--- src/rtl/uart_rx_oversampled_if.sv ---
// Serial-in / byte-out bundle of the oversampling UART receiver.
// master drives the line and observes the results; slave is the receiver.
interface uart_rx_oversampled_if #(
    parameter int DATA_WIDTH = 8
);
    logic                  serial_in;
    logic [DATA_WIDTH-1:0] received_data;
    logic                  data_is_valid;
    logic                  rx_error;
    logic                  o_busy;

    modport master (
        output serial_in,
        input  received_data,
        input  data_is_valid,
        input  rx_error,
        input  o_busy
    );

    modport slave (
        input  serial_in,
        output received_data,
        output data_is_valid,
        output rx_error,
        output o_busy
    );
endinterface

--- src/rtl/uart_rx_oversampled.sv ---
// 8N1 UART receiver, CLOCKS_PER_BIT clocks per bit, 3-sample mid-bit majority vote.
// Optional even-parity bit when UART_RX_PARITY_EN is defined.
module uart_rx_oversampled #(
    parameter int INPUT_DATA_WIDTH = 8,
    parameter int CLOCKS_PER_BIT   = 8
) (
    input logic                  clk,
    input logic                  reset,
    uart_rx_oversampled_if.slave rx
);
    localparam int H     = CLOCKS_PER_BIT / 2;
    localparam int CNT_W = $clog2(CLOCKS_PER_BIT);
    localparam int IDX_W = (INPUT_DATA_WIDTH > 1) ? $clog2(INPUT_DATA_WIDTH) : 1;

    // Samples land on the edges where baud_cnt advances to H-1, H and H+1;
    // the third edge is also the decision edge.
    localparam logic [CNT_W-1:0] CNT_SAMPLE0 = CNT_W'(H - 2);
    localparam logic [CNT_W-1:0] CNT_SAMPLE1 = CNT_W'(H - 1);
    localparam logic [CNT_W-1:0] CNT_DECIDE  = CNT_W'(H);
    localparam logic [CNT_W-1:0] CNT_LAST    = CNT_W'(CLOCKS_PER_BIT - 1);
    localparam logic [IDX_W-1:0] IDX_LAST    = IDX_W'(INPUT_DATA_WIDTH - 1);

    typedef enum logic [2:0] {
        IDLE,
        START,
        DATA,
`ifdef UART_RX_PARITY_EN
        PARITY,
`endif
        STOP,
        WAIT_IDLE
    } state_t;

    state_t                      state, state_next;
    logic                        sync1, sync2;
    logic [CNT_W-1:0]            baud_cnt, cnt_next;
    logic [IDX_W-1:0]            bit_idx, idx_next;
    logic                        samp0, samp1;
    logic [INPUT_DATA_WIDTH-1:0] shift_reg, shift_next;
    logic [INPUT_DATA_WIDTH-1:0] data_q, data_next;
    logic                        valid_q, valid_next;
    logic                        err_q, err_next;
    logic                        majority, at_decide, at_bit_end, frame_ok;

    assign at_decide  = (baud_cnt == CNT_DECIDE);
    assign at_bit_end = (baud_cnt == CNT_LAST);
    assign majority   = (samp0 & samp1) | (samp0 & sync2) | (samp1 & sync2);

`ifdef UART_RX_PARITY_EN
    logic parity_bit, parity_next;
    assign frame_ok = majority && !(^shift_reg ^ parity_bit);
`else
    assign frame_ok = majority;
`endif

    always_comb begin
        // NOTE: every output of this block gets a default first so no path can infer a latch.
        state_next = state;
        cnt_next   = at_bit_end ? '0 : baud_cnt + CNT_W'(1);
        idx_next   = bit_idx;
        shift_next = shift_reg;
        data_next  = data_q;
        valid_next = 1'b0;
        err_next   = 1'b0;
`ifdef UART_RX_PARITY_EN
        parity_next = parity_bit;
`endif
        case (state)
            IDLE: begin
                cnt_next = '0;
                if (!sync2) state_next = START;
            end
            START: begin
                if (at_decide && majority) begin
                    state_next = IDLE;
                end else if (at_bit_end) begin
                    state_next = DATA;
                    idx_next   = '0;
                end
            end
            DATA: begin
                if (at_decide) shift_next[bit_idx] = majority;
                if (at_bit_end) begin
                    if (bit_idx == IDX_LAST) begin
`ifdef UART_RX_PARITY_EN
                        state_next = PARITY;
`else
                        state_next = STOP;
`endif
                    end else begin
                        idx_next = bit_idx + IDX_W'(1);
                    end
                end
            end
`ifdef UART_RX_PARITY_EN
            PARITY: begin
                if (at_decide) parity_next = majority;
                if (at_bit_end) state_next = STOP;
            end
`endif
            STOP: begin
                // Act at the stop decision instead of waiting out the stop bit.
                if (at_decide) begin
                    if (frame_ok) begin
                        data_next  = shift_reg;
                        valid_next = 1'b1;
                    end else begin
                        err_next = 1'b1;
                    end
                    state_next = majority ? IDLE : WAIT_IDLE;
                end
            end
            WAIT_IDLE: begin
                cnt_next = '0;
                if (sync2) state_next = IDLE;
            end
            default: state_next = IDLE;
        endcase
    end

    always_ff @(posedge clk) begin
        // NOTE: sequential state uses non-blocking assignments so every flop sees pre-edge values.
        if (reset) begin
            sync1     <= 1'b1;
            sync2     <= 1'b1;
            state     <= IDLE;
            baud_cnt  <= '0;
            bit_idx   <= '0;
            samp0     <= 1'b1;
            samp1     <= 1'b1;
            shift_reg <= '0;
            data_q    <= '0;
            valid_q   <= 1'b0;
            err_q     <= 1'b0;
`ifdef UART_RX_PARITY_EN
            parity_bit <= 1'b0;
`endif
        end else begin
            sync1     <= rx.serial_in;
            sync2     <= sync1;
            state     <= state_next;
            baud_cnt  <= cnt_next;
            bit_idx   <= idx_next;
            shift_reg <= shift_next;
            data_q    <= data_next;
            valid_q   <= valid_next;
            err_q     <= err_next;
`ifdef UART_RX_PARITY_EN
            parity_bit <= parity_next;
`endif
            if (baud_cnt == CNT_SAMPLE0) samp0 <= sync2;
            if (baud_cnt == CNT_SAMPLE1) samp1 <= sync2;
        end
    end

    assign rx.received_data = data_q;
    assign rx.data_is_valid = valid_q;
    assign rx.rx_error      = err_q;
    assign rx.o_busy        = (state != IDLE);
endmodule

--- src/flat_wrapper.sv ---
// flat-port wrapper written by rule: the top's interface ports become plain ports
module uart_rx_oversampled_flat 
#(
    parameter int INPUT_DATA_WIDTH = 8,
    parameter int CLOCKS_PER_BIT   = 8
)
  (clk, reset, rx_serial_in, rx_received_data, rx_data_is_valid, rx_rx_error, rx_o_busy);
  uart_rx_oversampled_if #(.DATA_WIDTH((8))) rx_i ();
  input logic clk;
  input logic reset;
  input wire logic [$bits(rx_i.serial_in)-1:0] rx_serial_in;
  output wire logic [$bits(rx_i.received_data)-1:0] rx_received_data;
  output wire logic [$bits(rx_i.data_is_valid)-1:0] rx_data_is_valid;
  output wire logic [$bits(rx_i.rx_error)-1:0] rx_rx_error;
  output wire logic [$bits(rx_i.o_busy)-1:0] rx_o_busy;
  assign rx_i.serial_in = rx_serial_in;
  assign rx_received_data = rx_i.received_data;
  assign rx_data_is_valid = rx_i.data_is_valid;
  assign rx_rx_error = rx_i.rx_error;
  assign rx_o_busy = rx_i.o_busy;
  uart_rx_oversampled #(.INPUT_DATA_WIDTH(INPUT_DATA_WIDTH), .CLOCKS_PER_BIT(CLOCKS_PER_BIT)) u_core (.clk(clk), .reset(reset), .rx(rx_i));
endmodule
--- config.mk ---
export PLATFORM = asap7
export DESIGN_NAME = uart_rx_oversampled_flat
export DESIGN_NICKNAME = d
export VERILOG_FILES = /design/src/rtl/uart_rx_oversampled_if.sv /design/src/rtl/uart_rx_oversampled.sv /design/src/flat_wrapper.sv
export SDC_FILE = /design/constraint.sdc
export NUM_CORES = 1
export LEC_CHECK = 0
export ABC_AREA = 0
export ABC_CLOCK_PERIOD_IN_PS = 225
export BUFFER_PORTS_ARGS = -buffer_cell BUFx2_ASAP7_75t_R
export CAP_MARGIN = 20
export CORE_ASPECT_RATIO = 0.9
export CORE_UTILIZATION = 50
export CORNER = BC
export CTS_CLUSTER_SIZE = 28
export DETAILED_ROUTE_END_ITERATION = 7
export GPL_ROUTABILITY_DRIVEN = 0
export GPL_TIMING_DRIVEN = 0
export HOLD_SLACK_MARGIN = 2.0
export PLACE_DENSITY = 0.8
export SYNTH_ARGS = -nofsm -noshare
export SYNTH_HDL_FRONTEND = slang
export SYNTH_SLANG_ARGS = --single-unit
--- constraint.sdc ---
# times in ps, capacitances in fF
create_clock -name clk -period 225 [get_ports clk]
set_input_delay 11.25 -clock clk [delete_from_list [all_inputs] [get_ports clk]]
set_output_delay 11.25 -clock clk [all_outputs]
set_load 5 [all_outputs]
--- asap7_excerpts/config.mk ---
# Excerpt of asap7/config.mk
# A value set with ?= is a default, which the design's own settings replace.
export DONT_USE_CELLS          = *x1p*_ASAP7* *xp*_ASAP7*
export DONT_USE_CELLS          += SDF* ICG*
export PLACE_DENSITY ?= 0.60
export MIN_ROUTING_LAYER       ?= M2
export MIN_CLK_ROUTING_LAYER   ?= M4
export MAX_ROUTING_LAYER       ?= M7
--- asap7_excerpts/tech.lef ---
# Excerpt of asap7/lef/asap7_tech_1x_201209.lef
LAYER M1
  TYPE ROUTING ;
  DIRECTION VERTICAL ;
  PITCH 0.036 ;
  WIDTH 0.018 ;
END M1
LAYER M2
  TYPE ROUTING ;
  DIRECTION HORIZONTAL ;
  WIDTH 0.018 ;
  PITCH 0.045 0.036 ;
END M2
LAYER M3
  TYPE ROUTING ;
  DIRECTION VERTICAL ;
  PITCH 0.036 ;
  WIDTH 0.018 ;
END M3
LAYER M4
  TYPE ROUTING ;
  DIRECTION HORIZONTAL ;
  PITCH 0.048 ;
  WIDTH 0.024 ;
END M4
LAYER M5
  TYPE ROUTING ;
  DIRECTION VERTICAL ;
  PITCH 0.048 ;
  WIDTH 0.024 ;
END M5
LAYER M6
  TYPE ROUTING ;
  DIRECTION HORIZONTAL ;
  PITCH 0.064 ;
  WIDTH 0.032 ;
END M6
LAYER M7
  TYPE ROUTING ;
  DIRECTION VERTICAL ;
  PITCH 0.064 ;
  WIDTH 0.032 ;
  TYPE ROUTING ;
  DIRECTION VERTICAL ;
END M7
# Excerpt of asap7/lef/asap7sc7p5t_28_R_1x_220121a.lef
SITE asap7sc7p5t
  CLASS CORE ;
  SIZE 0.054 BY 0.270 ;
END asap7sc7p5t
--- asap7_excerpts/setRC.tcl ---
# Excerpt of asap7/setRC.tcl
# kohm/um and fF/um, for estimates until the routed wires are extracted.
set_layer_rc -layer M2 -resistance 4.62311E-02 -capacitance 1.84542E-01
set_layer_rc -layer M3 -resistance 3.63251E-02 -capacitance 1.53955E-01
set_layer_rc -layer M4 -resistance 2.03083E-02 -capacitance 1.89434E-01
set_layer_rc -layer M5 -resistance 1.93005E-02 -capacitance 1.71593E-01
set_layer_rc -layer M6 -resistance 1.18619E-02 -capacitance 1.76146E-01
set_layer_rc -layer M7 -resistance 1.25311E-02 -capacitance 1.47030E-01
set_wire_rc -signal -resistance 3.23151E-02 -capacitance 1.73323E-01
set_wire_rc -clock -resistance 5.13971E-02 -capacitance 1.44549E-01
--- asap7_excerpts/cells.lib ---
/* An excerpt, not the whole library; the values are those that the flow read. It holds, for a
   selection of cell families, the type with the most instances after synthesis of the first run.
   Some cells of the worst setup path after synthesis of the first run are included. Some of that
   path's arcs have their delay table, with only the index points near the path's slews and loads.
   Of an arc's conditions, only those that set its delay on the path are kept. All files have the
   units and conditions of the first. Other cells, attributes and tables are omitted. */
/* asap7/lib/NLDM/asap7sc7p5t_AO_RVT_FF_nldm_211120.lib.gz */
library (asap7sc7p5t_AO_RVT_FF_nldm_211120) {
  delay_model : table_lookup;
  capacitive_load_unit (1,ff);
  leakage_power_unit : "1pW";
  time_unit : "1ps";
  voltage_unit : "1V";
  nom_temperature : 0;
  nom_voltage : 0.77;
  operating_conditions (PVT_0P77V_0C) {
    process : 1;
    temperature : 0;
    voltage : 0.77;
  }
  lu_table_template (delay_template_7x7_x1) {
    variable_1 : input_net_transition;
    variable_2 : total_output_net_capacitance;
  }
  cell (AO221x1_ASAP7_75t_R) {
    area : 0.1458;
    pin (Y) {
      direction : output;
      function : "(A1 * A2) + (B1 * B2) + (C)";
      max_capacitance : 46.08;
      timing () {
        related_pin : "A2";
        timing_sense : positive_unate;
        timing_type : combinational;
        when : "(A1 * B1 * !B2 * !C)";
        cell_fall (delay_template_7x7_x1) {
          index_1 ("5, 10");
          index_2 ("0.72, 1.44");
          values ( \
            "21.0933, 23.6517", \
            "22.137, 24.7101" \
          );
        }
      }
    }
    pin (A1) {
      direction : input;
      capacitance : 0.524398;
    }
    pin (A2) {
      direction : input;
      capacitance : 0.490212;
    }
    pin (B1) {
      direction : input;
      capacitance : 0.570435;
    }
    pin (B2) {
      direction : input;
      capacitance : 0.537586;
    }
    pin (C) {
      direction : input;
      capacitance : 0.534412;
    }
  }
}
/* asap7/lib/NLDM/asap7sc7p5t_INVBUF_RVT_FF_nldm_220122.lib.gz */
library (asap7sc7p5t_INVBUF_RVT_FF_nldm_211120) {
  lu_table_template (delay_template_7x7_x1) {
    variable_1 : input_net_transition;
    variable_2 : total_output_net_capacitance;
  }
  cell (BUFx6f_ASAP7_75t_R) {
    area : 0.1458;
    pin (Y) {
      direction : output;
      function : "A";
      max_capacitance : 184.32;
      timing () {
        related_pin : "A";
        timing_sense : positive_unate;
        timing_type : combinational;
        cell_rise (delay_template_7x7_x1) {
          index_1 ("5, 10, 20");
          index_2 ("5.76, 11.52");
          values ( \
            "12.8783, 15.8158", \
            "14.4453, 17.3573", \
            "17.0001, 19.9247" \
          );
        }
        cell_fall (delay_template_7x7_x1) {
          index_1 ("10, 20");
          index_2 ("5.76, 11.52");
          values ( \
            "14.9841, 17.745", \
            "18.0847, 20.795" \
          );
        }
      }
    }
    pin (A) {
      direction : input;
      capacitance : 1.33316;
    }
  }
  cell (INVx1_ASAP7_75t_R) {
    area : 0.04374;
    leakage_power () {
      value : 32.6162;
    }
    pin (Y) {
      direction : output;
      function : "!A";
      max_capacitance : 46.08;
    }
    pin (A) {
      direction : input;
      capacitance : 0.683716;
    }
  }
  cell (INVx2_ASAP7_75t_R) {
    area : 0.05832;
    pin (Y) {
      direction : output;
      function : "!A";
      max_capacitance : 92.16;
      timing () {
        related_pin : "A";
        timing_sense : negative_unate;
        timing_type : combinational;
        cell_rise (delay_template_7x7_x1) {
          index_1 ("10, 20");
          index_2 ("1.44, 2.88");
          values ( \
            "6.27745, 8.52927", \
            "8.25895, 11.2629" \
          );
        }
      }
    }
    pin (A) {
      direction : input;
      capacitance : 1.32045;
    }
  }
}
/* asap7/lib/NLDM/asap7sc7p5t_SIMPLE_RVT_FF_nldm_211120.lib.gz */
library (asap7sc7p5t_SIMPLE_RVT_FF_nldm_250407) {
  lu_table_template (delay_template_7x7) {
    variable_1 : input_net_transition;
    variable_2 : total_output_net_capacitance;
  }
  cell (NAND2x1_ASAP7_75t_R) {
    area : 0.08748;
    cell_leakage_power : 73.0228;
    leakage_power () {
      value : 73.0228;
    }
    pin (Y) {
      direction : output;
      function : "(!A) + (!B)";
      max_capacitance : 46.08;
    }
    pin (A) {
      direction : input;
      capacitance : 1.07898;
    }
    pin (B) {
      direction : input;
      capacitance : 1.08055;
    }
  }
  cell (NAND2x2_ASAP7_75t_R) {
    area : 0.1458;
    pin (Y) {
      direction : output;
      function : "(!A) + (!B)";
      max_capacitance : 92.16;
      timing () {
        related_pin : "B";
        timing_sense : negative_unate;
        timing_type : combinational;
        cell_fall (delay_template_7x7) {
          index_1 ("10, 20");
          index_2 ("1.44, 2.88");
          values ( \
            "6.33679, 8.18775", \
            "7.66387, 10.1078" \
          );
        }
      }
    }
    pin (A) {
      direction : input;
      capacitance : 2.09909;
    }
    pin (B) {
      direction : input;
      capacitance : 2.22176;
    }
  }
  cell (OR3x1_ASAP7_75t_R) {
    area : 0.08748;
    pin (Y) {
      direction : output;
      function : "(A) + (B) + (C)";
      max_capacitance : 46.08;
      timing () {
        related_pin : "C";
        timing_sense : positive_unate;
        timing_type : combinational;
        cell_fall (delay_template_7x7) {
          index_1 ("5, 10");
          index_2 ("0.72, 1.44");
          values ( \
            "19.7481, 22.3152", \
            "20.6325, 23.1986" \
          );
        }
      }
    }
    pin (A) {
      direction : input;
      capacitance : 0.653695;
    }
    pin (B) {
      direction : input;
      capacitance : 0.613187;
    }
    pin (C) {
      direction : input;
      capacitance : 0.646268;
    }
  }
}
/* asap7/lib/NLDM/asap7sc7p5t_SEQ_RVT_FF_nldm_220123.lib */
library (asap7sc7p5t_SEQ_RVT_FF_nldm_220123) {
  lu_table_template (delay_template_7x7) {
    variable_1 : input_net_transition;
    variable_2 : total_output_net_capacitance;
  }
  cell (DFFHQNx1_ASAP7_75t_R) {
    area : 0.2916;
    leakage_power () {
      value : 150.698;
    }
    pin (QN) {
      direction : output;
      function : "IQN";
      max_capacitance : 46.08;
      timing () {
        related_pin : "CLK";
        timing_sense : non_unate;
        timing_type : rising_edge;
        cell_rise (delay_template_7x7) {
          index_1 ("5, 10");
          index_2 ("0.72, 1.44");
          values ( \
            "33.7549, 37.0862", \
            "35.3278, 38.6193" \
          );
        }
      }
    }
    pin (CLK) {
      direction : input;
      capacitance : 0.52201;
    }
    pin (D) {
      direction : input;
      capacitance : 0.62135;
    }
    ff (IQN,IQNN) {
      clocked_on : "CLK";
      next_state : "!D";
    }
  }
}
# The excerpt's cells in the synthesized netlist of the first run

Instances and area:

| cell type        | count | total area (sq um) |
|---|---|---|
| DFFHQNx1         | 31    | 9.040 |
| INVx1            | 24    | 1.050 |
| NAND2x1          | 19    | 1.662 |
| OR3x1            | 17    | 1.487 |
| BUFx6f           | 3     | 0.437 |
| AO221x1          | 1     | 0.146 |
| NAND2x2          | 1     | 0.146 |
| INVx2            | 1     | 0.058 |
| other types (22) | 76    | 7.888 |
| total            | 173   | 21.914 |

# Cell delays on the worst setup path before layout of the first run

Ideal clock, no wire load.

Path kind: register -> register
Launch clock arrival: 0.0 ps

Arcs:

| cell type | timing arc | edges        | input slew (ps) | output load (fF) | arc delay (ps) |
|---|---|---|---|---|---|
| DFFHQNx1  | CLK to QN  | rise to rise | 0.0             | 1.33             | 35.1 |
| BUFx6f    | A to Y     | rise to rise | 16.7            | 8.36             | 17.5 |
| NAND2x2   | B to Y     | rise to fall | 11.9            | 1.75             | 7.0 |
| OR5x1     | D to Y     | fall to fall | 9.4             | 1.33             | 34.5 |
| BUFx6f    | A to Y     | fall to fall | 15.1            | 7.37             | 17.3 |
| OR3x1     | C to Y     | fall to fall | 9.8             | 0.49             | 19.8 |
| AO221x1   | A2 to Y    | fall to fall | 7.4             | 1.32             | 23.7 |
| INVx2     | A to Y     | fall to rise | 11.8            | 0.62             | 5.3 |

Arrival time: 160.2 ps
Required time: 210.1 ps
Slack: 49.9 ps

==> results of run 1 <==
[cell families after synthesis]
logic type | count (synthesis)
AO/OA/AOI/OAI | 29
XOR/XNOR | 2
adder cells (fa/ha/maj) | 2
buffers and inverters | 35
flip-flops | 31
AND/OR/NAND/NOR | 74
[repair_timing]
action | in CTS | in global routing
setup buffers | 0 | 0
setup endpoints to repair | 0 | 0
hold buffers | 4 | 0
endpoints found under the hold margin | 2 | 0
[critical path, cell delays in order, from the launching register on]
cell and delay, ps:
DFFHQNx1 47, BUFx3 23, AND2x2 19, NAND2x1 12, OR3x1 37, OAI21x1 13, AND3x2 21
[through the flow]
step | cells | hold WS [ps]
after floorplan | 173 | 15.8
after global placement | 230 | 27.4
after detailed placement | 230 | 27.5
after CTS | 242 | 9.53
after global routing | 242 | 8.73
final | 242 | 10.7
[per-layer routing]
| metal | wire length [µm] | global-route usage (%) | vias to the layer above |
|---|---|---|---|
| M7 | 0 | 0 | - |
| M4 | 31 | 2.94 | 12 |
| M6 | 0 | 0 | 0 |
| M1 | - | - | 624 |
| M5 | 9 | 2.48 | 0 |
| M2 | 141 | 14.1 | 813 |
| M3 | 177 | 12.6 | 80 |
[final timing paths]
kind / start / endpoint / slack (ps) / cells past startpoint
hold / removal: rx_serial_in / u_core.sync1 / 11 / 4
setup reg to reg: u_core.state[0] / u_core.shift_reg[6] / 45 / 6
hold reg to reg: u_core.sync1 / u_core.sync2 / 29 / 1
setup / recovery: u_core.state[0] / u_core.shift_reg[6] / 45 / 6
[area by class of cell]
| class | count | area [µm²] | share of cell area (%) |
|---|---|---|---|
| Multi-Input combinational cell | 107 | 10.8 | 42.8 |
| Clock buffer | 8 | 0.744 | 2.95 |
| Inverter | 25 | 1.11 | 4.40 |
| Buffer | 10 | 0.991 | 3.94 |
| Tap cell | 44 | 1.28 | 5.10 |
| Sequential cell | 31 | 9.04 | 35.9 |
| Timing Repair Buffer | 17 | 1.24 | 4.92 |
[power groups by stage]
stage	clock, mW	sequential, mW	combinational (mW)
after floorplan	0	0.224	0.0463
after global placement	0	0.225	0.0520
after detailed placement	0	0.225	0.0531
after CTS	0.142	0.216	0.0548
after global routing	0.148	0.217	0.0568
final	0.141	0.216	0.0549
[synthesized netlist by cell type (all sizes together)]
master	n
DFFHQN	31
INV	25
NAND2	20
OR3	18
AND3	12
BUF	10
OA211	10
OAI21	9
NOR2	7
AND2	6
AO21	5
OR2	4
OR4	4
AND4	2
MAJ	2
XOR2	2
AO221	1
AO32	1
AOI211	1
AOI21	1
AOI221	1
OR5	1
==> results_dict.tcl, run 1 <==
set metrics [dict create \
    buffer_ports.inserted 13 \
    dpl.hpwl_um 261 \
    cts-buffers-inserted 5 \
    synth-adder-area-share_pct 1.20 \
    rsz0062_at_grt "no" \
    setup_ws_ps 44.8 \
    critical_path_arrival_ps 210 \
    comb_power_share_pct 13.3 \
    die_height_um 8.28 \
    placement_rows 22 \
    mostFrequentLayoutCells "DFFHQNx1, BUFx2, INVx1" \
    clkPwrFrac_pct 34.2 \
    hp-class "in -> reg" \
    power.internal_mw 0.308 \
    cts_max_level 2 \
    power.share.switching_pct 25.1 \
    post_synth_and_or_nand_nor_area_fraction_pct 30.9 \
    yosys_warnings 1 \
    drv_cap 0 \
    setup.worst_path.start_class "flop" \
    final_layout_size_suffix_gt1_share_pct 33.8 \
    drt_drc 0 \
    clock.fmax_ghz 5.55 \
    synth_seq_cells 31 \
    syn-cell-area_um2 21.9 \
    avgRoutedWirePerCell_um 1.49 \
    p_switching_mw 0.103 \
    seq_power_share_pct 52.5 \
    dpl-instance-area_um2 24.1 \
    post_cts.resized_instances 0 \
    grt_max_degree 11 \
    fill_count 208 \
    die_width_um 8.98 \
    via_count 1529 \
    cts_max_path_buffers 2 \
    dominant_combinational_cell_family_by_area_after_synthesis "simple AND/OR/NAND/NOR gates" \
    finish.net_count 200 \
    final_util_pct 61.3 \
    initial_utilization_pct 53.4 \
    yosysSeqAreaShare_pct 41.3 \
    clkSlewWorstSetupHoldPaths_ps 20 \
    core_area_um2 41.1 \
    synth.top_cells.by_area "DFFHQNx1, NAND2x1, OR3x1" \
    slew_viols_final 0 \
    first_global_vias 1391 \
    cp-end-kind "flop" \
    p_per_area_nw_per_um2 16400 \
    wire_length_of_the_first_global_routing_pass_um 606 \
    antenna_cells 0 \
    synth-compound-area-share_pct 15.6 \
    vias_per_cell 6.32 \
    status "complete, no violations" \
    ios 14 \
    cts_root_buf "BUFx2" \
    final_min_period_over_clock_period_pct 80.1 \
    most_common_cell_after_layout_fill_and_taps_aside "DFFHQNx1" \
    vdd_drop_max_uv 5360 \
    hold_viol 0 \
    critPathMaxFanout 10 \
    flow.area_growth_from_synthesis_pct 14.9 \
    yosysTopAreaCell "DFFHQNx1" \
    tritoncts "done" \
    synth-xor-area-share_pct 1.46 \
    die_area_um2 74.3 \
    track_usage_pct 6.56 \
    detail_route.wirelength_um 360 \
    relSlewSlack_pct 85.7 \
    max_slew.worst_pin.slew_ps 45.9 \
    tritoncts_num_sinks 31 \
    pre_cts_slack_ps 39.4 \
    post_synth.cell_area_avg_um2 0.127 \
    finalSetupTns_ps 0 \
    synth_nets 176 \
    clk_latency_ps 37 \
    first_iter_violations 40 \
    grt_overflow 0 \
    post-route-cell-area_um2 25.2 \
    worst_path_required_time_ps 254 \
    timing.setup.critical_path_class "reg -> reg" \
    p_total_mw 0.412 \
    final_antenna_net_count 0 \
    synth_cells 173 \
    drt_pre_antenna_iters 2 \
    timing.final.setup_violations 0 \
    synth.distinct_cells 30 \
    power.leakage_nw 16.5 \
    skew_ps 2.60 \
    timing.final.crit_period_ps 180 \
    synth_largest_type_area_fraction_pct 41.3 \
]
No activity file was read; power rests on OpenSTA's default activity.
==> run 2: changes to the inputs <==
ABC_CLOCK_PERIOD_IN_PS = 177   (was 225)
clock period = 177 ps   (was 225 ps; I/O delays follow)
==> run 2 against run 1 <==
- first-iteration DRC count fell by 10%
- cell count rose by 4.1%
- core utilization rose by 2.4 points
- critical endpoint is now u_core.shift_reg[3]
- via count rose by 1.3%
- clock skew rose by 0.34 ps
- critical path depth rose by 1
- hold slack got worse by 1.7 ps
==> results_dict.tcl, run 2 (synthesis results as in run 1) <==
set metrics [dict create \
    status "complete, no violations" \
    worst_path_required_time_ps 206 \
    cp-end-kind "flop" \
    timing.setup.critical_path_class "reg -> reg" \
    timing.final.setup_violations 0 \
    tritoncts_num_sinks 31 \
    grt_max_degree 11 \
    hold_viol 0 \
    first_global_vias 1422 \
    timing.final.crit_period_ps 175 \
    critPathTopFamily "simple AND/OR/NAND/NOR gates" \
    setup.worst_path.start_class "flop" \
    die_area_um2 74.3 \
    p_per_area_nw_per_um2 20300 \
    placement_rows 22 \
    critical-path-max-stage-delay_ps 41 \
    slew_viols_final 0 \
    relSlewSlack_pct 85.7 \
    max_slew.worst_pin.slew_ps 45.8 \
    die_height_um 8.28 \
    initial_utilization_pct 53.4 \
    mostFrequentLayoutCells "DFFHQNx1, BUFx2, INVx1" \
    die_width_um 8.98 \
    clock.fmax_ghz 5.71 \
    vdd_drop_max_uv 6570 \
    clkSlewWorstSetupHoldPaths_ps 21 \
    final_antenna_net_count 0 \
    rsz0062_at_grt "yes" \
    crit_top_cell "BUFx6f" \
    hp-class "in -> reg" \
    final_layout_size_suffix_gt1_share_pct 38.5 \
    antenna_cells 0 \
    drv_cap 0 \
    timing.critical_path.cells "BUFx6f > NAND2x2 > OR5x1 > BUFx6f > OR3x1 > AO221x1 > INVx2" \
    first_iter_violations 36 \
    path_depth 7 \
    buffers_and_inverters_on_the_worst_path 3 \
    cts_max_path_buffers 2 \
    critPathMaxFanout 8 \
    cts_max_level 2 \
    ios 14 \
    m3_wirelength_um 190 \
    m4_length_um 31 \
    wire_length_of_the_first_global_routing_pass_um 623 \
    fill_count 205 \
    critical-path-slowest-cell "DFFHQNx1" \
    flow.area_growth_from_synthesis_pct 19.4 \
    skew_ps 2.94 \
    cts_root_buf "BUFx2" \
    cts-buffers-inserted 5 \
    core_area_um2 41.1 \
    drt_pre_antenna_iters 4 \
    reg2reg_depth 7 \
    drt-m2-wl_um 145 \
    dpl-instance-area_um2 24.1 \
    buffer_ports.inserted 13 \
    most_common_cell_after_layout_fill_and_taps_aside "DFFHQNx1" \
    via_count 1549 \
    critical_path_arrival_ps 204 \
    hold_ws_ps 8.91 \
    avgRoutedWirePerCell_um 1.50 \
    vias_per_cell 6.15 \
    clk_latency_ps 37 \
    post-route-cell-area_um2 26.2 \
    final_min_period_over_clock_period_pct 99.0 \
    track_usage_pct 6.76 \
    drt_drc 0 \
    detail_route.wirelength_um 378 \
    finish.net_count 210 \
    tritoncts "done" \
    layoutNonFillerInstCount 252 \
    power.leakage_nw 18.1 \
    grt_overflow 0 \
    place_inst 230 \
    p_total_mw 0.532 \
    dpl.hpwl_um 261 \
    whs_path_depth 4 \
]
-- run 2: cell type report --
type / count / area, µm² / share of cell area (%)
multi-input combinational: 107 / 10.8 / 41.2
sequential: 31 / 9.05 / 34.6
clock buffer: 8 / 0.744 / 2.84
buffer: 10 / 0.991 / 3.79
tap: 44 / 1.28 / 4.91
timing repair buffer: 27 / 2.17 / 8.31
inverter: 25 / 1.12 / 4.29
-- run 2: path summary, 6_finish.rpt --
path                         from             endpoint  slack [ps]
setup / recovery  u_core.state[2]  u_core.shift_reg[3]           2
hold reg to reg      u_core.sync1         u_core.sync2          29
hold / removal       rx_serial_in         u_core.sync1           9
setup reg to reg  u_core.state[2]  u_core.shift_reg[3]           2
-- run 2: timing repair --
item	CTS	global route
hold buffers	4	0
gates cloned	0	0
setup buffers	3	7
endpoints found under the setup margin	6	6
gates resized for setup	2	1
endpoints found under the hold margin	3	0
pin swaps	1	5
-- run 2: power breakdown --
group / internal, mW / switching, mW / total, mW
logic: 0.0383 / 0.0403 / 0.0786
clock network: 0.0902 / 0.0887 / 0.179
registers: 0.270 / 0.00443 / 0.274
-- run 2: tightest hold or removal path, delay by kind of cell --
kind / cells / cell delay (ps)
buffers and inverters: 3 / 34
and+or+nand+nor: 1 / 15
-- run 2: per-layer routing --
layer,share of wire (%),GRT usage (%)
M7,0,0
M6,0,0
M5,2.9,2.65
M4,8.2,3.05
M3,50,13.3
M2,38,14.1
-- run 2: through the flow --
step           TNS (ps)  setup WS (ps)  util [%]
4_1_cts               0         0.0788      62.0
3_3_place_gp      -19.5          -6.26      58.8
2_1_floorplan         0           1.87         -
6_report              0           1.81      63.7
5_1_grt           -3.48          -2.38      63.7
3_5_place_dp      -45.4          -8.62      58.8
